File: config.mk
export PLATFORM = asap7
export DESIGN_NAME = pipe_stage_reg
export DESIGN_NICKNAME = d
export VERILOG_FILES = /design/src/rtl/pipe_stage_reg.sv
export SDC_FILE = /design/constraint.sdc
export NUM_CORES = 1
export LEC_CHECK = 0
export BUFFER_PORTS_ARGS = -buffer_cell BUFx2_ASAP7_75t_R
export CAP_MARGIN = 40
export CORE_MARGIN = 1
export CORE_UTILIZATION = 45
export CORNER = TC
export CTS_BUF_LIST = BUFx16f_ASAP7_75t_R
export DETAILED_ROUTE_END_ITERATION = 7
export GPL_TIMING_DRIVEN = 0
export PLACE_DENSITY = 0.68
export SYNTH_ARGS = -nofsm -noshare
export SYNTH_HDL_FRONTEND = slang
export SYNTH_SLANG_ARGS = --single-unit
File: constraint.sdc
# times in ps, capacitances in fF
create_clock -name clk -period 365 [get_ports clk]
set_input_delay 91.25 -clock clk [delete_from_list [all_inputs] [get_ports clk]]
set_output_delay 91.25 -clock clk [all_outputs]
set_load 2 [all_outputs]
File: src/rtl/pipe_stage_reg.sv
`default_nettype none
// ============================================================================
//  Module   : pipe_stage_reg
//  Purpose  : Generic inter-stage pipeline register (IF/ID, ID/EX, EX/MEM...)
//             carrying a PC and a payload with a valid/ready handshake.
//             A 2-entry skid buffer (main = head, skid = overflow) gives full
//             throughput while keeping in_ready independent of out_ready.
//             freeze holds everything in place. flush squashes all held
//             entries to a bubble.
//  Revision : 1.0 - initial release
// ----------------------------------------------------------------------------
//  Parameters
//    PC_W      width of the PC field
//    DATA_W    width of the payload (instruction / control bundle)
//    BUBBLE    payload driven on out_data when no valid entry (NOP encoding)
//    CNT_W     width of the performance counters
//  Ports
//    clk        in   1       rising-edge clock
//    rst        in   1       asynchronous reset, active-low
//    flush      in   1       synchronous squash of all held entries
//    freeze     in   1       synchronous hold: no accept, no drain
//    in_valid   in   1       upstream entry valid
//    in_ready   out  1       stage can accept this cycle
//    in_pc      in   PC_W    upstream PC
//    in_data    in   DATA_W  upstream payload
//    out_valid  out  1       entry presented downstream
//    out_ready  in   1       downstream accepts
//    out_pc     out  PC_W    PC of head entry, 0 when !out_valid
//    out_data   out  DATA_W  payload of head entry, BUBBLE when !out_valid
//    stall_cnt  out  CNT_W   stall-cycle count
//    flush_cnt  out  CNT_W   flush-event count
//  Configuration macro
//    PIPE_PERF_CNT_EN  defined: saturating stall/flush counters are built.
//                      undefined: stall_cnt and flush_cnt are tied to 0.
// ============================================================================
module pipe_stage_reg #(
  parameter int                 PC_W   = 32,
  parameter int                 DATA_W = 32,
  parameter logic [DATA_W-1:0]  BUBBLE = '0,
  parameter int                 CNT_W  = 16
) (
  input  logic              clk,
  input  logic              rst,
  input  logic              flush,
  input  logic              freeze,
  input  logic              in_valid,
  output logic              in_ready,
  input  logic [PC_W-1:0]   in_pc,
  input  logic [DATA_W-1:0] in_data,
  output logic              out_valid,
  input  logic              out_ready,
  output logic [PC_W-1:0]   out_pc,
  output logic [DATA_W-1:0] out_data,
  output logic [CNT_W-1:0]  stall_cnt,
  output logic [CNT_W-1:0]  flush_cnt
);

  // --------------------------------------------------------------------------
  // Occupancy state: EMPTY (no entry), ONE (main only), FULL (main + skid)
  // --------------------------------------------------------------------------
  typedef enum logic [1:0] {
    ST_EMPTY = 2'd0,
    ST_ONE   = 2'd1,
    ST_FULL  = 2'd2
  } state_t;

  state_t              state_q,     state_d;
  logic [PC_W-1:0]     main_pc_q,   main_pc_d;
  logic [DATA_W-1:0]   main_data_q, main_data_d;
  logic [PC_W-1:0]     skid_pc_q,   skid_pc_d;
  logic [DATA_W-1:0]   skid_data_q, skid_data_d;

  logic                in_ready_w;
  logic                out_valid_w;
  logic                accept_w;
  logic                drain_w;

  // --------------------------------------------------------------------------
  // Handshake. in_ready depends only on state and the local controls, never
  // on out_ready, so no combinational path runs back through the stage.
  // --------------------------------------------------------------------------
  assign in_ready_w  = (state_q != ST_FULL) & ~freeze & ~flush;
  assign out_valid_w = (state_q != ST_EMPTY) & ~freeze;
  assign accept_w    = in_valid & in_ready_w;
  assign drain_w     = out_valid_w & out_ready;

  assign in_ready  = in_ready_w;
  assign out_valid = out_valid_w;

  // Head entry is masked to a bubble whenever nothing is presented.
  assign out_pc   = out_valid_w ? main_pc_q   : '0;
  assign out_data = out_valid_w ? main_data_q : BUBBLE;

  // --------------------------------------------------------------------------
  // Next-state / datapath
  // --------------------------------------------------------------------------
  always_comb begin
    state_d     = state_q;
    main_pc_d   = main_pc_q;
    main_data_d = main_data_q;
    skid_pc_d   = skid_pc_q;
    skid_data_d = skid_data_q;

    if (flush) begin
      // flush wins over freeze and voids any same-cycle transfer
      state_d     = ST_EMPTY;
      main_pc_d   = '0;
      main_data_d = BUBBLE;
      skid_pc_d   = '0;
      skid_data_d = BUBBLE;
    end else begin
      unique case (state_q)
        ST_EMPTY: begin
          if (accept_w) begin
            state_d     = ST_ONE;
            main_pc_d   = in_pc;
            main_data_d = in_data;
          end
        end

        ST_ONE: begin
          if (accept_w && drain_w) begin
            // head leaves and the new entry replaces it in one cycle
            main_pc_d   = in_pc;
            main_data_d = in_data;
          end else if (accept_w) begin
            // downstream stalled: park the new entry behind the head
            state_d     = ST_FULL;
            skid_pc_d   = in_pc;
            skid_data_d = in_data;
          end else if (drain_w) begin
            state_d     = ST_EMPTY;
          end
        end

        ST_FULL: begin
          // in_ready is low here, so only a drain can change anything
          if (drain_w) begin
            state_d     = ST_ONE;
            main_pc_d   = skid_pc_q;
            main_data_d = skid_data_q;
          end
        end

        default: begin
          state_d = ST_EMPTY;
        end
      endcase
    end
  end

  always_ff @(posedge clk or negedge rst) begin
    if (!rst) begin
      state_q     <= ST_EMPTY;
      main_pc_q   <= '0;
      main_data_q <= BUBBLE;
      skid_pc_q   <= '0;
      skid_data_q <= BUBBLE;
    end else begin
      state_q     <= state_d;
      main_pc_q   <= main_pc_d;
      main_data_q <= main_data_d;
      skid_pc_q   <= skid_pc_d;
      skid_data_q <= skid_data_d;
    end
  end

  // --------------------------------------------------------------------------
  // Performance counters
  // --------------------------------------------------------------------------
`ifdef PIPE_PERF_CNT_EN
  logic [CNT_W-1:0] stall_cnt_q, stall_cnt_d;
  logic [CNT_W-1:0] flush_cnt_q, flush_cnt_d;
  logic             stall_ev_w;

  // A held entry that cannot leave this cycle; flush cycles count as flushes.
  assign stall_ev_w = (state_q != ST_EMPTY) & (freeze | ~out_ready) & ~flush;

  always_comb begin
    stall_cnt_d = stall_cnt_q;
    flush_cnt_d = flush_cnt_q;
    if (stall_ev_w && (stall_cnt_q != {CNT_W{1'b1}})) begin
      stall_cnt_d = stall_cnt_q + 1'b1;
    end
    if (flush && (flush_cnt_q != {CNT_W{1'b1}})) begin
      flush_cnt_d = flush_cnt_q + 1'b1;
    end
  end

  always_ff @(posedge clk or negedge rst) begin
    if (!rst) begin
      stall_cnt_q <= '0;
      flush_cnt_q <= '0;
    end else begin
      stall_cnt_q <= stall_cnt_d;
      flush_cnt_q <= flush_cnt_d;
    end
  end

  assign stall_cnt = stall_cnt_q;
  assign flush_cnt = flush_cnt_q;
`else
  assign stall_cnt = '0;
  assign flush_cnt = '0;
`endif

endmodule
`default_nettype wire

==> results of run 1 <==
metrics by stage:
stage | utilization [%] | hold slack [ps] | TNS (ps) | std cells | total power, W
after floorplan | - | 68.2 | 0 | 1079 | 0.000550
after global placement | 53.5 | 69.7 | -185 | 1332 | 0.000601
after detailed placement | 53.8 | 69.6 | -256 | 1334 | 0.000605
after CTS | 58.3 | 43.1 | -108 | 1373 | 0.00116
after global routing | 58.4 | 43.8 | -0.447 | 1377 | 0.00119
final | 58.4 | 45.4 | 0 | 1377 | 0.00116
power breakdown:
| part | leakage, nW | internal (W) | switching [W] | total (W) |
|---|---|---|---|---|
| Clock | 10.0 | 0.000334 | 0.000209 | 0.000543 |
| Combinational | 95.9 | 0.000121 | 0.000131 | 0.000252 |
| Sequential | 20.7 | 0.000343 | 0.0000213 | 0.000364 |
| Total | 127 | 0.000798 | 0.000361 | 0.00116 |
area by class of cell:
| cell class | count | area share (%) |
|---|---|---|
| tie cells | 162 | 4.75 |
| clock buffers | 17 | 3.65 |
| plain buffers | 118 | 7.09 |
| clock inverters | 15 | 0.791 |
| flip-flops and latches | 130 | 33.0 |
| repair buffers | 152 | 9.15 |
| inverters | 134 | 3.94 |
| well taps | 118 | 2.31 |
| multi-input cells | 531 | 35.3 |
worst max-delay path: stages (launching register included):
cell         delay, ps
DFFASRHQNx1         58
BUFx6f              25
AO21x2              34
BUFx6f              28
BUFx12f             23
NOR2x2              13
BUFx6f              18
sequential cells by signal (all words and copies together) (netlist names):
name,count
main_data_q,32
main_pc_q,32
skid_data_q,32
skid_pc_q,32
state_q,2
cells by family (layout without fill, tap and decap cells):
logic type	after synthesis	after routing	synth area share (%)
AO/OA/AOI/OAI	329	329	29.0
XOR/XNOR	1	1	0.138
other	2	162	0.0752
flip-flops	130	130	42.4
AND/OR/NAND/NOR	201	201	15.2
buffers and inverters	256	436	13.2
routing by layer:
| metal | share of wire, % | GRT usage, % | up-vias |
|---|---|---|---|
| M1 | - | - | 3529 |
| M2 | 37 | 24.3 | 4913 |
| M3 | 48 | 20.6 | 615 |
| M4 | 11 | 2.79 | 116 |
| M5 | 3.8 | 2.94 | 0 |
| M6 | 0 | 0 | 0 |
| M7 | 0 | 0 | - |
path summary, 6_finish.rpt:
kind / start / slack [ps] / to / depth (start not counted)
worst min-delay path: flush / 45 / state_q[1] / 2
worst min register to register: skid_data_q[3] / 70 / skid_data_q[3] / 2
min in group asynchronous: rst / 50 / skid_pc_q[4] / 1
max in group asynchronous: rst / 215 / main_data_q[7] / 2
worst max register to register: state_q[0] / 59 / main_data_q[30] / 8
worst max-delay path: state_q[1] / 8 / out_data[16] / 6
timing repair:
item,CTS,global route
hold buffers,0,0
cloned,5,0
pin swaps,1,1
setup buffers,5,5
gates resized for setup,118,0
endpoints found under the setup margin,66,66
placed cells by master, fill, tap and decap left out:
cell / n
XNOR2x2: 1
OR4x1: 1
BUFx4: 1
BUFx24: 1
NOR2x1: 48
BUFx12f: 9
AND3x1: 129
AOI21x1: 1
INVx5: 2
BUFx2: 194
OA21x2: 130
AO21x1: 69
INVx6: 2
INVx2: 5
AND2x2: 2
BUFx6f: 22
NAND2x2: 1
DFFASRHQNx1: 130
BUFx16f: 18
AO31x2: 1
OA211x2: 65
NAND2x1: 2
INVx4: 2
TIEHIx1: 130
OA31x2: 1
TIELOx1: 32
INVx3: 4
INVx1: 134
AO21x2: 61
BUFx3: 42
NOR2x2: 18
OAI21x1: 1
==> impl_metrics.py, run 1 <==
metrics = {
    "synth": {
        "syn_inst": 919,
        "yosys.area.top_type": "DFFASRHQNx1",
        "syn_area_um2": 116,
        "async_flop_share_pct": 100,
        "synth_area_leaders": "DFFASRHQNx1, OA21x2, AND3x1",
        "synth_top_flop_cell": "DFFASRHQNx1",
        "ys_seq_area_share_pct": 42.4,
        "synth_commonest_cells": "INVx1, DFFASRHQNx1, OA21x2, AND3x1, BUFx2",
        "ys_types": 22,
        "ys_ff_latch": 130,
        "yosysMostFrequentCell": "INVx1",
        "avgSynthCellArea_um2": 0.127,
        "synth.top_cell.area_share_pct": 42.4,
        "ys_warn_count": 1,
    },
    "placed_design": {
        "dp_hpwl_um": 2020,
        "pre_cts_slack_ps": -12.8,
        "finalWeightedCongestion": 0.579,
        "io_buffers": 135,
        "placed_cell_area_um2": 137,
    },
    "floorplan": {
        "io_pins": 168,
        "rows": 59,
        "die_area_um2": 327,
        "die_y_um": 18.1,
        "start_util_pct": 45.5,
        "die_x_um": 18.1,
        "coreArea_um2": 255,
    },
    "routing": {
        "m3WireLength_um": 1340,
        "num_vias": 9173,
        "drtIter0Drc": 175,
        "ant_nets": 0,
        "vias_per_cell": 6.66,
        "wl_per_cell_um": 2.01,
        "route.detailed.drc": 0,
        "dr.pass1.iters": 3,
        "m2Wirelength_um": 1020,
        "routed_wirelength_um": 2760,
        "dr_wl_m4_um": 298,
    },
    "timing": {
        "worst_pin_slew_ps": 126,
        "skew_ps": 6.33,
        "max_slew_margin_pct": 60.7,
        "hold_violations": 0,
        "setup_ws_ps": 7.90,
        "period_minus_slack_ps": 357,
        "fmax_ghz": 2.80,
        "slew_violations": 0,
        "setup_violations": 0,
        "fin_crit_sh_pct": 97.8,
    },
    "cells_and_area": {
        "areaGrowthSynthToFinish_pct": 28.3,
        "multi_input_area_um2": 52.7,
        "layout.nets": 1316,
        "layout-drive-gt1-share_pct": 46.2,
        "num_antenna_cells": 0,
        "fillers": 1499,
        "register_area_um2": 49.3,
        "finish.instance_area_um2": 149,
    },
    "grt": {
        "grt_max_degree": 58,
        "grt_pass1_wl_um": 4310,
        "overflow": 0,
        "grt.total_usage_pct": 10.3,
        "grt_pass1_vias": 8494,
    },
    "setup_path": {
        "cp_max_fo": 9,
        "crit_type": "reg2out",
        "start_kind": "flip-flop",
        "end_kind": "output port",
        "cp_data_required_time_ps": 274,
        "cp_data_arrival_time_ps": 266,
    },
    "clock_network": {
        "cts_tree": "built",
        "clk_pin_slew_worst_paths_ps": 11,
        "numCtsBuffers": 17,
        "cts.path.max_buffers": 2,
        "h-tree-depth": 4,
        "clock_sinks": 130,
        "clock_latency_ps": 59,
        "root_buffer": "BUFx16f",
    },
    "power": {
        "power_density_mw_per_mm2": 7770,
        "p_leak_nw": 127,
        "vdd.ir_drop.worst_uv": 4940,
    },
    "min_path": {
        "timing.hold.worst.class": "in2reg",
    },
    "flow_run": {
        "maxCapViolations": 0,
    },
    "outcome": {
        "outcome": "finished, final reports clean",
    },
}
No activity file was read; power rests on OpenSTA's default activity.
==> inputs of run 2 (changes only) <==
--- a/config.mk
+++ b/config.mk
@@ -7,13 +7,15 @@
 export LEC_CHECK = 0
 export BUFFER_PORTS_ARGS = -buffer_cell BUFx2_ASAP7_75t_R
 export CAP_MARGIN = 40
+export CELL_PAD_IN_SITES_DETAIL_PLACEMENT = 0
+export CELL_PAD_IN_SITES_GLOBAL_PLACEMENT = 1
 export CORE_MARGIN = 1
 export CORE_UTILIZATION = 45
 export CORNER = TC
 export CTS_BUF_LIST = BUFx16f_ASAP7_75t_R
 export DETAILED_ROUTE_END_ITERATION = 7
 export GPL_TIMING_DRIVEN = 0
-export PLACE_DENSITY = 0.68
+export PLACE_DENSITY_LB_ADDON = 0.1
 export SYNTH_ARGS = -nofsm -noshare
 export SYNTH_HDL_FRONTEND = slang
 export SYNTH_SLANG_ARGS = --single-unit
==> impl_metrics.py, run 2 (same netlist as run 1, synthesis figures left out) <==
metrics = {
    "cells_and_area": {
        "postLayoutCoreUtil_pct": 58.1,
        "layout-drive-gt1-share_pct": 45.7,
        "layout.nets": 1314,
        "num_antenna_cells": 0,
        "register_area_um2": 49.3,
        "most-common-layout-cells": "BUFx2, INVx1, OA21x2, DFFASRHQNx1, TIEHIx1",
        "final_cells": 1375,
        "multi_input_area_um2": 52.4,
        "areaGrowthSynthToFinish_pct": 27.5,
        "fillers": 1579,
        "layout_commonest_cell": "BUFx2",
    },
    "power": {
        "seqPwrFrac_pct": 31.4,
        "combPwrFrac_pct": 21.6,
        "p_switching_w": 0.000363,
        "clkPwrFrac_pct": 47.0,
        "netSwitchingFraction_pct": 31.3,
        "power_density_mw_per_mm2": 7820,
        "internal-power_w": 0.000797,
        "p_leak_nw": 124,
        "vdd.ir_drop.worst_uv": 5020,
    },
    "routing": {
        "routed_wirelength_um": 2790,
        "route.detailed.drc": 0,
        "drtIter0Drc": 216,
        "vias_per_cell": 6.72,
        "num_vias": 9240,
        "dr.pass1.iters": 4,
        "wl_per_cell_um": 2.03,
        "ant_nets": 0,
    },
    "floorplan": {
        "coreArea_um2": 255,
        "rows": 59,
        "io_pins": 168,
        "die_area_um2": 327,
        "die_x_um": 18.1,
        "die_y_um": 18.1,
        "start_util_pct": 45.5,
    },
    "timing": {
        "max_slew_margin_pct": 59.2,
        "hold_violations": 0,
        "fmax_ghz": 2.78,
        "fin_setup_tns_ps": 0,
        "setup_violations": 0,
        "worst_pin_slew_ps": 130,
        "rsz0062_at_grt": "true",
        "period_minus_slack_ps": 360,
        "slew_violations": 0,
        "skew_ps": 5.41,
        "fin_crit_sh_pct": 98.7,
    },
    "grt": {
        "grt_max_degree": 48,
        "grt.total_usage_pct": 10.4,
        "grt_pass1_vias": 8381,
        "grt_pass1_wl_um": 4280,
        "overflow": 0,
    },
    "setup_path": {
        "cp_data_arrival_time_ps": 269,
        "cp_slowest_cell": "DFFASRHQNx1",
        "start_kind": "flip-flop",
        "crit_family": "buffers and inverters",
        "end_kind": "output port",
        "r2r_end": "main_pc_q[7]",
        "cp_max_fo": 7,
        "cp_cell_sequence": "BUFx6f > AO21x2 > BUFx6f > BUFx12f > NOR2x2 > BUFx6f",
        "slowest_delay_ps": 59,
        "crit_buf_inv": 4,
        "r2r_cells": 8,
        "crit_type": "reg2out",
        "critPathMostFrequentCell": "BUFx6f",
        "r2r_start": "state_q[1]",
        "rrSetupSlack_ps": 56,
        "cp_data_required_time_ps": 274,
    },
    "flow_run": {
        "maxCapViolations": 0,
    },
    "placed_design": {
        "place_inst": 1334,
        "dp_hpwl_um": 2010,
        "finalWeightedCongestion": 0.558,
        "io_buffers": 135,
    },
    "outcome": {
        "outcome": "finished, final reports clean",
    },
    "clock_network": {
        "numCtsBuffers": 17,
        "clock_sinks": 130,
        "root_buffer": "BUFx16f",
        "cts.path.max_buffers": 2,
        "h-tree-depth": 4,
        "clock_latency_ps": 60,
        "clk_pin_slew_worst_paths_ps": 12,
        "cts_tree": "built",
        "postCtsHoldBufs": 0,
    },
    "min_path": {
        "timing.hold.worst.class": "in2async",
    },
}
==> run 2: cell types whose count changed in the layout (fill, tap and decap cells not counted), sizes merged <==
| cell | before | now |
|---|---|---|
| BUF | 287 | 285 |
==> run 2: power groups by stage <==
stage                     clock network [W]  registers (W)  logic (W)
after floorplan                           0       0.000365   0.000184
after global placement                    0       0.000368   0.000235
after detailed placement                  0       0.000368   0.000239
after CTS                          0.000548       0.000363   0.000250
after global routing               0.000564       0.000366   0.000263
final                              0.000546       0.000364   0.000250
==> run 2: cell type report <==
| cell class | instances | share of cell area [%] |
|---|---|---|
| Timing Repair Buffer | 150 | 8.91 |
| Buffer | 118 | 7.01 |
| Tap cell | 118 | 2.32 |
| Inverter | 134 | 3.95 |
| Clock inverter | 15 | 0.786 |
| Sequential cell | 130 | 33.2 |
| Multi-Input combinational cell | 531 | 35.3 |
| Tie cell | 162 | 4.78 |
| Clock buffer | 17 | 3.68 |
==> run 2: stage by stage <==
step | worst slack (ps) | total power, W | hold WS, ps | area [um^2]
floorplan | 49.5 | 0.000550 | 68.2 | 123
detailed placement | -15.4 | 0.000607 | 69.9 | 138
global placement | -15.8 | 0.000603 | 69.8 | 137
global route | -3.66 | 0.00119 | 44.8 | 148
CTS | -5.81 | 0.00116 | 45.0 | 147
finish | 4.81 | 0.00116 | 43.5 | 148
==> run 2: how the worst max path moves through the flow <==
stage / cells after the start / start / to / slack (ps)
detailed placement: 7 / state_q[1] / out_pc[30] / -15
global placement: 7 / state_q[1] / out_pc[30] / -16
global route: 6 / state_q[1] / out_pc[25] / -4
floorplan: 6 / state_q[1] / out_data[0] / 50
finish: 6 / state_q[1] / out_pc[25] / 5
CTS: 7 / state_q[0] / out_pc[27] / -6
==> run 2: timing repair <==
| item | 4_1_cts | 5_1_grt |
|---|---|---|
| gates cloned | 5 | 0 |
| gates resized for setup | 80 | 14 |
| endpoints found under the setup margin | 66 | 66 |
| pin swaps | 1 | 1 |
| setup buffers | 4 | 4 |
==> run 2: per-layer routing <==
metal	wire length (um)	GRT usage (%)
M5	86	2.68
M6	0	0
M3	1350	20.4
M7	0	0
M2	1080	24.6
M4	272	3.19
==> inputs of run 3 (changes only) <==
--- a/config.mk
+++ b/config.mk
@@ -5,8 +5,9 @@
 export SDC_FILE = /design/constraint.sdc
 export NUM_CORES = 1
 export LEC_CHECK = 0
+export ABC_AREA = 1
 export BUFFER_PORTS_ARGS = -buffer_cell BUFx2_ASAP7_75t_R
-export CAP_MARGIN = 40
+export CAP_MARGIN = 15
 export CELL_PAD_IN_SITES_DETAIL_PLACEMENT = 0
 export CELL_PAD_IN_SITES_GLOBAL_PLACEMENT = 1
 export CORE_MARGIN = 1
==> impl_metrics.py, run 3 <==
metrics = {
    "clock_network": {
        "cts.path.max_buffers": 2,
        "postCtsHoldBufs": 0,
        "numCtsBuffers": 17,
        "clock_sinks": 130,
        "h-tree-depth": 4,
        "cts_tree": "built",
        "clock_latency_ps": 61,
        "root_buffer": "BUFx16f",
        "clk_pin_slew_worst_paths_ps": 13,
    },
    "placed_design": {
        "pre_cts_slack_ps": -16.1,
        "finalWeightedCongestion": 0.528,
        "io_buffers": 135,
        "dp_hpwl_um": 1920,
    },
    "timing": {
        "setup_violations": 0,
        "skew_ps": 7.49,
        "fin_crit_sh_pct": 97.3,
        "worst_pin_slew_ps": 147,
        "setup_ws_ps": 9.91,
        "hold_violations": 0,
        "rsz0062_at_grt": "false",
        "fmax_ghz": 2.82,
        "slew_violations": 0,
        "hold_slack_ps": 43.9,
        "max_slew_margin_pct": 53.9,
        "period_minus_slack_ps": 355,
    },
    "setup_path": {
        "end_kind": "output port",
        "cp_max_fo": 10,
        "start_kind": "flip-flop",
        "cp_data_required_time_ps": 274,
        "crit_type": "reg2out",
        "cp_data_arrival_time_ps": 264,
    },
    "synth": {
        "ys_seq_area_share_pct": 39.4,
        "syn_area_um2": 125,
        "avgSynthCellArea_um2": 0.137,
        "yosysMostFrequentCell": "NAND2x1",
        "syn_inst": 915,
        "async_flop_share_pct": 100,
        "ys_types": 20,
        "synth.top_cell.area_share_pct": 39.4,
        "ys_warn_count": 1,
        "yosys.area.top_type": "DFFASRHQNx1",
        "synth_commonest_cells": "NAND2x1, DFFASRHQNx1, AND2x2, INVx1, NOR2x1",
        "synth_top_flop_cell": "DFFASRHQNx1",
        "synth_area_leaders": "DFFASRHQNx1, NAND2x1, AND2x2",
        "ys_ff_latch": 130,
    },
    "cells_and_area": {
        "layout_commonest_cell": "BUFx2",
        "fillers": 1651,
        "layout-drive-gt1-share_pct": 38.1,
        "areaGrowthSynthToFinish_pct": 23.3,
        "most-common-layout-cells": "BUFx2, NAND2x1, DFFASRHQNx1, TIEHIx1, AND2x2",
        "layout.nets": 1310,
        "num_antenna_cells": 0,
    },
    "routing": {
        "ant_nets": 0,
        "vias_per_cell": 6.08,
        "dr.pass1.iters": 4,
        "routed_wirelength_um": 2530,
        "num_vias": 8353,
        "route.detailed.drc": 0,
        "wl_per_cell_um": 1.84,
        "drtIter0Drc": 167,
    },
    "grt": {
        "overflow": 0,
        "grt_max_degree": 47,
        "grt.total_usage_pct": 9.18,
        "grt_pass1_vias": 8064,
        "grt_pass1_wl_um": 4050,
    },
    "power": {
        "power_density_mw_per_mm2": 11300,
        "finalPower_w": 0.00174,
        "p_leak_nw": 119,
        "vdd.ir_drop.worst_uv": 6300,
    },
    "floorplan": {
        "rows": 61,
        "start_util_pct": 45.6,
        "die_area_um2": 348,
        "die_x_um": 18.7,
        "coreArea_um2": 274,
        "die_y_um": 18.7,
        "io_pins": 168,
    },
    "outcome": {
        "outcome": "finished, final reports clean",
    },
    "min_path": {
        "timing.hold.worst.class": "in2async",
    },
    "flow_run": {
        "maxCapViolations": 0,
    },
}
==> run 3: cell types whose count changed after synthesis, moves of 14 or more <==
cell     previous run  this run
NAND2x1             2       134
AND3x1            129         0
AND2x2              2       129
AO21x1             70         0
OAI21x1             1        69
AOI21x1             1        68
OA21x2            130        64
NOR3x1              0        65
OA211x2            65         0
INVx1             134        73
AO21x2             60         0
BUFx2             112        61
BUFx3               2        16
==> run 3: through the flow <==
stage          TNS [ps]  cells  utilization [%]  cell area, um^2
3_5_place_dp       -518   1334             53.4              146
3_3_place_gp       -492   1332             53.1              145
2_1_floorplan         0   1075                -              132
5_1_grt               0   1374             56.3              154
6_report              0   1374             56.3              154
4_1_cts               0   1367             55.9              153
==> run 3: repair_timing <==
action / 4_1_cts / 5_1_grt
setup buffers: 3 / 7
resized for setup: 10 / 8
endpoints found under the setup margin: 59 / 50
endpoints found under the hold margin: 0 / 0
pin swaps: 1 / 1
==> run 3: logic make-up after synthesis <==
family                 count (synthesis)  synth area share (%)
other                                  2                0.0700
AO/OA/AOI/OAI                        201                  18.0
buffers and inverters                178                  10.2
AND/OR/NAND/NOR                      404                  32.3
flip-flops                           130                  39.4
==> run 3: report_power, final <==
group          internal (W)  switching (W)  total (W)
clock              0.000334       0.000210   0.000544
combinational      0.000270       0.000389   0.000659
sequential         0.000493      0.0000407   0.000533
total               0.00110       0.000640    0.00174
==> run 3: final cells by class <==
cell class	count	area [um^2]	share of cell area, %
sequential	130	49.3	32.0
inverter	75	3.32	2.16
tie	162	7.09	4.60
tap	122	3.56	2.31
buffer	102	9.80	6.36
timing repair buffer	147	11.6	7.54
clock inverter	14	1.14	0.738
clock buffer	17	5.45	3.54
multi-input combinational	605	62.8	40.8
==> run 3: worst paths after layout <==
| check | slack [ps] | cells after the start | from | endpoint |
|---|---|---|---|---|
| setup / recovery | 10 | 6 | state_q[1] | out_data[0] |
| hold / removal | 44 | 1 | rst | skid_data_q[19] |
| hold reg to reg | 58 | 1 | skid_data_q[16] | skid_data_q[16] |
| max in group asynchronous | 217 | 2 | rst | main_pc_q[16] |
| min in group clk | 58 | 1 | skid_data_q[16] | skid_data_q[16] |
| setup reg to reg | 31 | 11 | state_q[1] | main_pc_q[20] |
==> run 3: per-layer routing <==
metal | GRT usage (%) | wire length, um | vias to the layer above
M4 | 2.67 | 208 | 114
M5 | 2.64 | 99 | 0
M2 | 21.1 | 994 | 4513
M3 | 18.6 | 1230 | 396
M6 | 0 | 0 | 0
M7 | 0 | 0 | -
M1 | - | - | 3330
==> run 3: critical path, stage by stage, from the launching register on <==
cell and delay [ps]:
DFFASRHQNx1 59, BUFx6f 24, AOI21x1 20, BUFx6f 29
BUFx6f 23, AND2x2 23, BUFx2 21
